--- config.mk ---
export PLATFORM = asap7
export DESIGN_NAME = wb_arbiter_2m
export DESIGN_NICKNAME = d
export VERILOG_FILES = /design/src/rtl/wb_arb_pkg.sv /design/src/rtl/wb_arb_watchdog.sv /design/src/rtl/wb_arbiter_2m.sv
export SDC_FILE = /design/constraint.sdc
export NUM_CORES = 1
export LEC_CHECK = 0
export BUFFER_PORTS_ARGS = -buffer_cell BUFx2_ASAP7_75t_R
export CAP_MARGIN = 20
export CORE_MARGIN = 0.5
export CORE_UTILIZATION = 32
export CORNER = WC
export DETAILED_ROUTE_END_ITERATION = 6
export HOLD_SLACK_MARGIN = 8.0
export PLACE_DENSITY = 0.81
export SETUP_SLACK_MARGIN = 2.0
export SLEW_MARGIN = 0
export SYNTH_ARGS = -nofsm -noshare
export SYNTH_HDL_FRONTEND = slang
export SYNTH_SLANG_ARGS = --single-unit
--- constraint.sdc ---
# times in ps, capacitances in fF
create_clock -name clk -period 390 [get_ports clk]
set_input_delay 19.5 -clock clk [delete_from_list [all_inputs] [get_ports clk]]
set_output_delay 19.5 -clock clk [all_outputs]
set_load 2 [all_outputs]
--- src/rtl/wb_arb_pkg.sv ---
// Shared types and helpers for the two-master Wishbone arbiter.
package wb_arb_pkg;

   typedef enum logic [1:0] {
      IDLE  = 2'd0,
      BUSY  = 2'd1,
      ABORT = 2'd2
   } arb_state_t;

   localparam int NUM_MASTERS = 2;

   // One-hot grant vector for a one-bit owner index (0 -> 01, 1 -> 10).
   function automatic logic [NUM_MASTERS-1:0] owner_onehot(input logic owner);
      return owner ? 2'b10 : 2'b01;
   endfunction

endpackage

--- src/rtl/wb_arb_watchdog.sv ---
// Bus-timeout watchdog: counts consecutive strobe cycles without an ack and
// flags expiry on the last allowed cycle.
module wb_arb_watchdog #(
   parameter int TIMEOUT = 64
) (
   input  logic clk,
   input  logic rst,
   input  logic i_stb,
   input  logic i_ack,
   output logic o_expire
);

   localparam int CW = $clog2(TIMEOUT + 1);
   localparam logic [CW-1:0] LIMIT = CW'(TIMEOUT - 1);

   logic [CW-1:0] wcnt_q;
   logic [CW-1:0] wcnt_d;

   // Next count: restart whenever the strobe is gone or the slave answers.
   always_comb begin
      if (!i_stb || i_ack) begin
         wcnt_d = '0;
      end else begin
         wcnt_d = wcnt_q + {{(CW-1){1'b0}}, 1'b1};
      end
   end

   // Expiry fires only while still waiting; an ack on the same cycle wins.
   always_comb begin
      o_expire = i_stb && !i_ack && (wcnt_q == LIMIT);
   end

   // Counter register.
   always_ff @(posedge clk or posedge rst) begin
      if (rst) begin
         wcnt_q <= '0;
      end else begin
         wcnt_q <= wcnt_d;
      end
   end

endmodule

--- src/rtl/wb_arbiter_2m.sv ---
// Two-master classic Wishbone arbiter: round-robin grant held for a whole
// cyc, combinational routing of the owner onto the slave port, and a
// watchdog that terminates a hung transfer with err.
module wb_arbiter_2m
   import wb_arb_pkg::*;
#(
   parameter int AW      = 26,
   parameter int DW      = 32,
   parameter int TIMEOUT = 64
) (
   input  logic                   clk,
   input  logic                   rst,
   input  logic                   i_m0_cyc,
   input  logic                   i_m0_stb,
   input  logic                   i_m0_we,
   input  logic [AW-1:0]          i_m0_adr,
   input  logic [DW-1:0]          i_m0_dat,
   output logic                   o_m0_ack,
   output logic                   o_m0_err,
   output logic [DW-1:0]          o_m0_dat,
   input  logic                   i_m1_cyc,
   input  logic                   i_m1_stb,
   input  logic                   i_m1_we,
   input  logic [AW-1:0]          i_m1_adr,
   input  logic [DW-1:0]          i_m1_dat,
   output logic                   o_m1_ack,
   output logic                   o_m1_err,
   output logic [DW-1:0]          o_m1_dat,
   output logic                   o_s_cyc,
   output logic                   o_s_stb,
   output logic                   o_s_we,
   output logic [AW-1:0]          o_s_adr,
   output logic [DW-1:0]          o_s_dat,
   input  logic                   i_s_ack,
   input  logic [DW-1:0]          i_s_dat,
   output logic [NUM_MASTERS-1:0] o_grant,
   output logic                   o_timeout
);

   arb_state_t    state_q, state_d;
   logic          owner_q, owner_d;
   logic          last_q, last_d;

   logic          own_cyc_s;
   logic          own_stb_s;
   logic          own_we_s;
   logic [AW-1:0] own_adr_s;
   logic [DW-1:0] own_dat_s;
   logic          busy_s;
   logic          expire_s;

   // Select the current owner's request lines.
   always_comb begin
      own_cyc_s = owner_q ? i_m1_cyc : i_m0_cyc;
      own_stb_s = owner_q ? i_m1_stb : i_m0_stb;
      own_we_s  = owner_q ? i_m1_we  : i_m0_we;
      own_adr_s = owner_q ? i_m1_adr : i_m0_adr;
      own_dat_s = owner_q ? i_m1_dat : i_m0_dat;
      busy_s    = (state_q == BUSY);
   end

   wb_arb_watchdog #(.TIMEOUT(TIMEOUT)) u_watchdog (
      .clk      (clk),
      .rst      (rst),
      .i_stb    (o_s_stb),
      .i_ack    (i_s_ack),
      .o_expire (expire_s)
   );

   // Arbitration: pick an owner from IDLE, release on owner's cyc drop,
   // divert to ABORT when the watchdog expires.
   always_comb begin
      state_d = state_q;
      owner_d = owner_q;
      last_d  = last_q;
      case (state_q)
         IDLE: begin
            if (i_m0_cyc && i_m1_cyc) begin
               owner_d = ~last_q;
               state_d = BUSY;
            end else if (i_m0_cyc) begin
               owner_d = 1'b0;
               state_d = BUSY;
            end else if (i_m1_cyc) begin
               owner_d = 1'b1;
               state_d = BUSY;
            end else begin
               state_d = IDLE;
            end
         end
         BUSY: begin
            if (!own_cyc_s) begin
               last_d  = owner_q;
               state_d = IDLE;
            end else if (expire_s) begin
               state_d = ABORT;
            end else begin
               state_d = BUSY;
            end
         end
         ABORT: begin
            if (!own_cyc_s) begin
               last_d  = owner_q;
               state_d = IDLE;
            end else begin
               state_d = ABORT;
            end
         end
         default: begin
            state_d = IDLE;
         end
      endcase
   end

   // FSM, owner and round-robin history registers.
   always_ff @(posedge clk or posedge rst) begin
      if (rst) begin
         state_q <= IDLE;
         owner_q <= 1'b0;
         last_q  <= 1'b1;
      end else begin
         state_q <= state_d;
         owner_q <= owner_d;
         last_q  <= last_d;
      end
   end

   // Route the owner onto the slave port and terminations back to it only;
   // acks arriving outside BUSY or after the owner left cyc are dropped.
   always_comb begin
      o_s_cyc   = busy_s && own_cyc_s;
      o_s_stb   = busy_s && own_cyc_s && own_stb_s;
      o_s_we    = busy_s ? own_we_s  : 1'b0;
      o_s_adr   = busy_s ? own_adr_s : '0;
      o_s_dat   = busy_s ? own_dat_s : '0;
      o_m0_ack  = i_s_ack && o_s_cyc && !owner_q;
      o_m1_ack  = i_s_ack && o_s_cyc &&  owner_q;
      o_m0_err  = expire_s && !owner_q;
      o_m1_err  = expire_s &&  owner_q;
      o_m0_dat  = (busy_s && !owner_q) ? i_s_dat : '0;
      o_m1_dat  = (busy_s &&  owner_q) ? i_s_dat : '0;
      o_timeout = expire_s;
      o_grant   = (state_q != IDLE) ? owner_onehot(owner_q) : 2'b00;
   end

endmodule
# Word-level counts from Yosys, hierarchy flattened
# Index checks and enable logic that the tools add are counted.
# totals
regBits	11
inputBits	157
out_inout_bits	132
wordCells	55
# classes
n_addsub	1
eq_ne	3
mux	23
n_bitwise	2
n_reduce_logical	22
# ops
operator	count
2-to-1 mux 32 bit	4
2-to-1 mux 26 bit	2
logical AND 1 bit	12
2-to-1 mux 1 bit	10
2-to-1 mux 2 bit	5
adder 7 x 1 -> 7 bit (second input constant)	1
== test 7 x 6 -> 1 bit (second input constant)	1
2-to-1 mux 7 bit	1
one-hot mux 2 bit (3 select lines)	1
AND reduction 2 bit	2
zero test 1 bit	3
nonzero test 3 bit	1
== test 2 x 1 -> 1 bit (second input constant)	1
== test 2 bit (second input constant)	1
zero test 2 bit	1
inverter 1 bit	2
nonzero test 2 bit	1
OR reduction 2 bit	1
logical OR 1 bit	1

# Longest topological paths before layout
# Gate-level depths: netlist of run 1.
# depth
word_depth	8
mapped_depth	6
ltp_nobuf	5

# Cells and area by module
# From an unflattened synthesis of run 1, not the netlist that was laid out.
# hier_totals
hier_cells	213
hier_area_um2	28.679
# by_module_without_submodules
module	instances	cells_each	area_per_inst_um2	seq_area_each_um2
wb_arbiter_2m	1	183	23.809	1.516
wb_arb_watchdog	1	30	4.870	2.654

# Least setup slack after synthesis of run 1
# OpenSTA, ideal clock, no wires.
# synth_timing
kind	register -> register
startpoint	reg owner_q
endpoint	reg state_q[1]
setup_time_ps	33.0
arrival_time_ps	340.6
t_required_ps	357.0
setup_slack_ps	16.4
stages_incl_launch_ff	7
path_buffers	2
synth_period_minus_slack_ps	373.6
cell_sequence	DFFASRHQNx1 INVx2 AO21x2 AND4x1 BUFx6f AO32x1 BUFx3
# synth_between
elab_chain_cells	8
elab_cells_between_ends	10
classes_between	6 x mux; 4 x reduce/logical
# synth_lines
element	line_no	rtl
start, declared	wb_arbiter_2m.sv:41	logic owner_q, owner_d;
start signal, assigned	wb_arbiter_2m.sv:123	owner_q <= owner_d;
2-to-1 mux 1 bit	wb_arbiter_2m.sv:54	own_cyc_s = owner_q ? i_m1_cyc : i_m0_cyc;
logical AND 1 bit (2 in a row)	wb_arbiter_2m.sv:132	o_s_stb = busy_s && own_cyc_s && own_stb_s;
logical AND 1 bit (2 in a row)	wb_arb_watchdog.sv:30	o_expire = i_stb && !i_ack && (wcnt_q == LIMIT);
2-to-1 mux 2 bit	wb_arbiter_2m.sv:95	end else if (expire_s) begin
2-to-1 mux 2 bit	wb_arbiter_2m.sv:92	if (!own_cyc_s) begin
one-hot mux 2 bit (3 select lines) (*)	wb_arbiter_2m.sv:76	case (state_q)
via state_d[1]	wb_arbiter_2m.sv:40	arb_state_t state_q, state_d;
end signal, assigned	wb_arbiter_2m.sv:122	state_q <= state_d;
end, declared	wb_arbiter_2m.sv:40	
# The timed path passes the listed nets; every way through them passes the cells marked *.
# A chain may end at the register's enable or synchronous reset.

# Worst setup path in the final report of run 1
# layout_timing
startpoint	reg owner_q
endpoint	out o_m1_err
# layout_between
elab_chain_cells	6
elab_cells_between_ends	7
classes_between	2 x mux; 5 x reduce/logical
# layout_lines
element	line_no	rtl
2-to-1 mux 1 bit	wb_arbiter_2m.sv:54	
logical AND 1 bit (2 in a row)	wb_arbiter_2m.sv:132	
logical AND 1 bit (2 in a row)	wb_arb_watchdog.sv:30	
logical AND 1 bit (*)	wb_arbiter_2m.sv:139	o_m1_err = expire_s && owner_q;
end, declared	wb_arbiter_2m.sv:27	output logic o_m1_err,
# Mark *: on every way between the ends. The rest lies on a longest branch, timed or not.

==> impl_metrics.ini, run 1 <==
[synth]
synthArstFlopShare_pct = 100
ys_ff_latch = 11
synthTopCellsByCount = AND2x2 (71), AO22x1 (59), BUFx2 (19)
synth_cell_types = 27
ys_warn_count = 1
synth_top_area_cell = AO22x1
netlist_area_um2 = 24.5
yosysSeqAreaShare_pct = 17.1
yosysMostFrequentCell = AND2x2
synth_area_leaders = AO22x1 (32%), AND2x2 (25%), DFFASRHQNx1 (17%), BUFx2 (5.7%), AND3x1 (3.2%)
syn-mean-instance-area_um2 = 0.115
yosys.area.top_type_share_pct = 31.7
synth_cells = 212
synth_ff_type = DFFASRHQNx1

[global_routing]
grt_first_pass_wirelength_mm = 1.85
grt_pass1_vias = 3500
track_usage_pct = 15.3
grt-ovfl-total = 0
grt_max_degree = 55

[clock_tree]
cts.sinks = 11
clockBufferDepth = 2
clk_pin_slew_ps = 34
clock_latency_ps = 58
cts_inserted_buffers = 3
clockRootBuffer = BUFx2
cts_tree = done
htreeDepth = 1

[floorplanning]
die_w_um = 9.74
ios = 289
core_area_um2 = 75.1
dieArea_um2 = 94.9
rows = 32
start_util_pct = 32.6
die_h_um = 9.74

[layout]
design_area_um2 = 49.7
nets = 677
syn_to_final_growth_pct = 103
filler_cell_count = 422
drive_gt1_share_pct = 80.2
num_antenna_cells = 0
final_cells = 583

[worst_setup_path]
end_kind = output pin
rr_startpoint = owner_q$_DFFE_PP0P_
cp.required_ps = 371
worstPathCellList = BUFx3 > AND2x2 > AO21x1 > AND4x1 > AND4x2 > BUFx6f
start_kind = flip-flop
reg2reg_slack_ps = -12
arrival_ps = 413
r2r_cells = 7
r2r-end = u_watchdog.wcnt_q[4]$_DFF_PP0_
critPathSlowestCell = DFFASRHQNx1
crit_type = reg2out
cp_max_fo = 3
critPathMaxStageDelay_ps = 106

[hold_path]
hp-start = i_m0_cyc
hold_depth = 3
whs_endpoint = owner_q$_DFFE_PP0P_
hold_path_class = in2reg

[job]
drv_cap = 0

[sta]
finalMaxSlewViolations = 0
rsz0062_at_grt = true
tightest_slew_ps = 146
post-route-min-period_ps = 432
layout_setup_ws_ps = -42.0
fmaxAchievable_mhz = 2310
finalHoldViolCount = 0
fin_skew_ps = 4.74
relSlewSlack_pct = 54.3
setup_viol = 136
period_share_pct = 111

[route]
firstDrtPassIters = 3
remaining_drc_errors = 0
drt-total-wl_mm = 1.32
drtIter0Drc = 93
wire_per_inst_um = 2.26
ant_nets = 0
vias = 3851
vias_per_cell = 6.61

[pwr]
vdd_drop_max_v = 0.00331
leakage_nw = 718
p_per_area_nw_per_um2 = 10600

[run_status]
violations = negative setup slack
status = complete, but fails checks

[placed_design]
routabilityCongestion = 0.644
place_area_um2 = 47.2
port-buffer-count = 288
dp_slack_ps = 15.1
dp_cells = 564
dp_hpwl_mm = 1.06
[per-layer routing]
metal	global-route usage [%]	wire [um]	vias to the layer above
M1	-	-	1360
M2	33.1	416	1799
M3	25.6	529	507
M4	9.97	253	185
M5	7.25	121	0
M6	0	0	0
M7	0	0	-
[repair_timing]
| action | CTS | global route |
|---|---|---|
| cloned | 0 | 3 |
| setup buffers | 4 | 5 |
| endpoints found under the hold margin | 12 | 0 |
| pin swaps | 3 | 7 |
| setup endpoints to repair | 128 | 129 |
| hold buffers | 3 | 0 |
| resized for setup | 13 | 28 |
[where the power goes]
group	leakage, nW	switching [mW]	internal, mW	total (mW)
Combinational	692	0.239	0.242	0.481
Sequential	21.6	0.00352	0.0236	0.0271
Clock	3.77	0.00860	0.00807	0.0167
[worst max-delay path by stage]
stage	from	endpoint	slack [ps]	depth (start not counted)
2_1_floorplan	owner_q$_DFFE_PP0P_	state_q[1]$_DFF_PP0_	16	6
3_3_place_gp	owner_q$_DFFE_PP0P_	o_s_adr[1]	15	5
3_5_place_dp	owner_q$_DFFE_PP0P_	o_s_adr[21]	15	5
4_1_cts	owner_q$_DFFE_PP0P_	o_timeout	-29	7
5_1_grt	owner_q$_DFFE_PP0P_	o_m1_err	-47	6
6_report	owner_q$_DFFE_PP0P_	o_m1_err	-42	6
[cell families after synthesis]
family | synth area share [%]
XOR/XNOR | 1.97
AND/OR/NAND/NOR | 35.8
buffers and inverters | 8.53
flip-flops | 17.1
AO/OA/AOI/OAI | 36.5
other | 0.179
[through the flow]
| step | power (mW) | util [%] | setup TNS [ps] | hold slack (ps) |
|---|---|---|---|---|
| after floorplan | 0.297 | - | 0 | 27.0 |
| after global placement | 0.465 | 62.8 | 0 | 61.3 |
| after detailed placement | 0.466 | 62.8 | 0 | 62.3 |
| after CTS | 0.498 | 64.4 | -1719 | 10.2 |
| after global routing | 0.543 | 66.2 | -3806 | 10.4 |
| final | 0.525 | 66.2 | -2747 | 8.96 |
[critical path, delay by kind of cell (launching register included)]
kind                   cells  cell delay, ps
flip-flops                 1             106
AO/OA/AOI/OAI              1              32
buffers and inverters      2              67
AND/OR/NAND/NOR            3             147
[sequential cells by signal, summed over array words and instances (netlist names)]
| signal | flops |
|---|---|
| state_q | 2 |
| u_watchdog.wcnt_q | 7 |
| last_q | 1 |
| owner_q | 1 |
[cells in the final DEF (no fill, tap or decap), types with 2 or more instances in the layout]
cell type,n
BUFx2,302
AND2x2,71
AO22x1,53
DFFASRHQNx1,11
TIEHIx1,11
AND3x1,7
BUFx6f,7
AO22x2,6
INVx1,5
BUFx3,5
OAI21x1,4
NAND2x1,4
AND4x2,3
NOR2x1,3
BUFx10,3
INVx2,2
XNOR2x2,2
OA21x2,2
AO21x1,2
AND3x2,2
[final cells by class]
cell class,count,area [um^2],area share (%)
tie cells,11,0.481,0.968
well taps,64,1.87,3.75
flip-flops and latches,11,4.17,8.39
repair buffers,315,24.2,48.6
clock buffers,4,0.292,0.587
multi-input cells,170,18.3,36.9
inverters,8,0.408,0.821
Power figures use the tool's default switching activity.
==> run 2: changes to the inputs <==
- GPL_TIMING_DRIVEN: unset -> 0
- SETUP_SLACK_MARGIN: 2.0 -> 10.0
==> impl_metrics.ini, run 2 (synthesis results as in run 1) <==
[sta]
finalMaxSlewViolations = 0
tightest_slew_ps = 155
fin_skew_ps = 3.76
rsz0062_at_grt = true
layout_setup_ws_ps = -52.7
finalHoldViolCount = 0
fmaxAchievable_mhz = 2260
post-route-min-period_ps = 443
fin_setup_tns_ps = -3707
period_share_pct = 114
setup_viol = 137
relSlewSlack_pct = 51.7

[global_routing]
track_usage_pct = 20.0
grt_busiest_layer = M2
grt_max_degree = 12
gr-usage-m2_pct = 40.2
grt_pass1_vias = 4112
grt-ovfl-total = 0
m3_usage_pct = 37.7
grt_first_pass_wirelength_mm = 2.35
grt_use_m4_pct = 10.8

[layout]
largest_reg_flops = 7
top_regs = u_watchdog.wcnt_q (7), state_q (2)
mostFrequentLayoutCells = BUFx2 (220), BUFx6f (103), AO22x2 (59), AND2x2 (39), AND2x4 (33)
nets = 711
fin_util_pct = 86.6
syn_to_final_growth_pct = 166
layout_commonest_cell = BUFx2
regMostFlops = u_watchdog.wcnt_q
drive_gt1_share_pct = 90.8
num_antenna_cells = 0
final_cells = 617
design_area_um2 = 65.1

[worst_setup_path]
cp_max_fo = 4
arrival_ps = 423
cp.required_ps = 371
start_kind = flip-flop
crit_type = reg2out
end_kind = output pin

[route]
drt-total-wl_mm = 1.69
wire_per_inst_um = 2.74
drtIter0Drc = 62
vias_per_cell = 6.98
vias = 4305
ant_nets = 0
remaining_drc_errors = 0
firstDrtPassIters = 4

[job]
drv_cap = 0

[floorplanning]
die_h_um = 9.74
core_area_um2 = 75.1
dieArea_um2 = 94.9
ios = 289
rows = 32
die_w_um = 9.74
start_util_pct = 32.6

[run_status]
violations = negative setup slack
status = complete, but fails checks

[clock_tree]
clk_pin_slew_ps = 32
clockRootBuffer = BUFx2
clockBufferDepth = 2
htreeDepth = 1
cts.sinks = 11
clock_latency_ps = 60
cts_inserted_buffers = 3
cts_tree = done

[placed_design]
dp_cells = 574
routabilityCongestion = 0.597
dp_hpwl_mm = 1.10
place_area_um2 = 47.7
port-buffer-count = 288

[pwr]
leakage_nw = 1250
vdd_drop_max_v = 0.00467
power.total_mw = 0.875
p_per_area_nw_per_um2 = 13500

[hold_path]
hold_path_class = in2async
run 2: layer usage:
| layer | wire [um] | share of wire, % | vias up |
|---|---|---|---|
| M7 | 0 | 0 | - |
| M6 | 0 | 0 | 0 |
| M1 | - | - | 1428 |
| M4 | 277 | 16 | 193 |
| M2 | 516 | 31 | 2138 |
| M3 | 752 | 44 | 544 |
| M5 | 144 | 8.5 | 2 |
run 2: final timing paths:
check                                                     from                        endpoint  slack (ps)  cells past startpoint
worst min register to register  u_watchdog.wcnt_q[4]$_DFF_PP0_  u_watchdog.wcnt_q[4]$_DFF_PP0_         106                      2
worst max-delay path                       owner_q$_DFFE_PP0P_                        o_m1_err         -53                      7
worst max register to register             owner_q$_DFFE_PP0P_  u_watchdog.wcnt_q[1]$_DFF_PP0_         -45                     10
min in group clk                                      i_m1_cyc              last_q$_DFFE_PP1P_          24                      4
worst min-delay path                                       rst            state_q[0]$_DFF_PP0_          18                      3
max in group asynchronous                                  rst              last_q$_DFFE_PP1P_         296                      3
run 2: timing repair:
action	CTS	global route
resized for setup	358	29
setup buffers	27	1
hold buffers	4	0
cloned	8	3
pin swaps	6	5
endpoints found under the hold margin	13	0
endpoints found under the setup margin	135	137
run 2: power breakdown:
part	total [mW]	switching, mW	internal (mW)
Sequential	0.0272	0.00356	0.0236
Combinational	0.831	0.322	0.508
Clock	0.0168	0.00877	0.00807
Total	0.875	0.335	0.539
run 2: area by class of cell:
type | instances | area [um^2]
repair buffers | 329 | 33.1
multi-input cells | 170 | 21.0
fillers | 306 | 10.0
flip-flops and latches | 11 | 4.17
plain buffers | 20 | 3.79
well taps | 64 | 1.87
tie cells | 11 | 0.481
inverters | 8 | 0.394
clock buffers | 4 | 0.292
run 2: per-stage QoR:
stage	setup WS (ps)	hold slack, ps
after detailed placement	-28.1	63.3
after CTS	-51.2	16.4
after floorplan	16.4	27.0
after global routing	-65.3	16.9
final	-52.7	17.8
after global placement	-27.4	62.3
run 2: worst max-delay path: stages, from the launching register on:
cell and delay [ps]:
DFFASRHQNx1 102, BUFx3 41, AND2x2 29, AO21x1 30
AND4x1 51, BUFx6f 30, AND4x2 52, BUFx6f 27
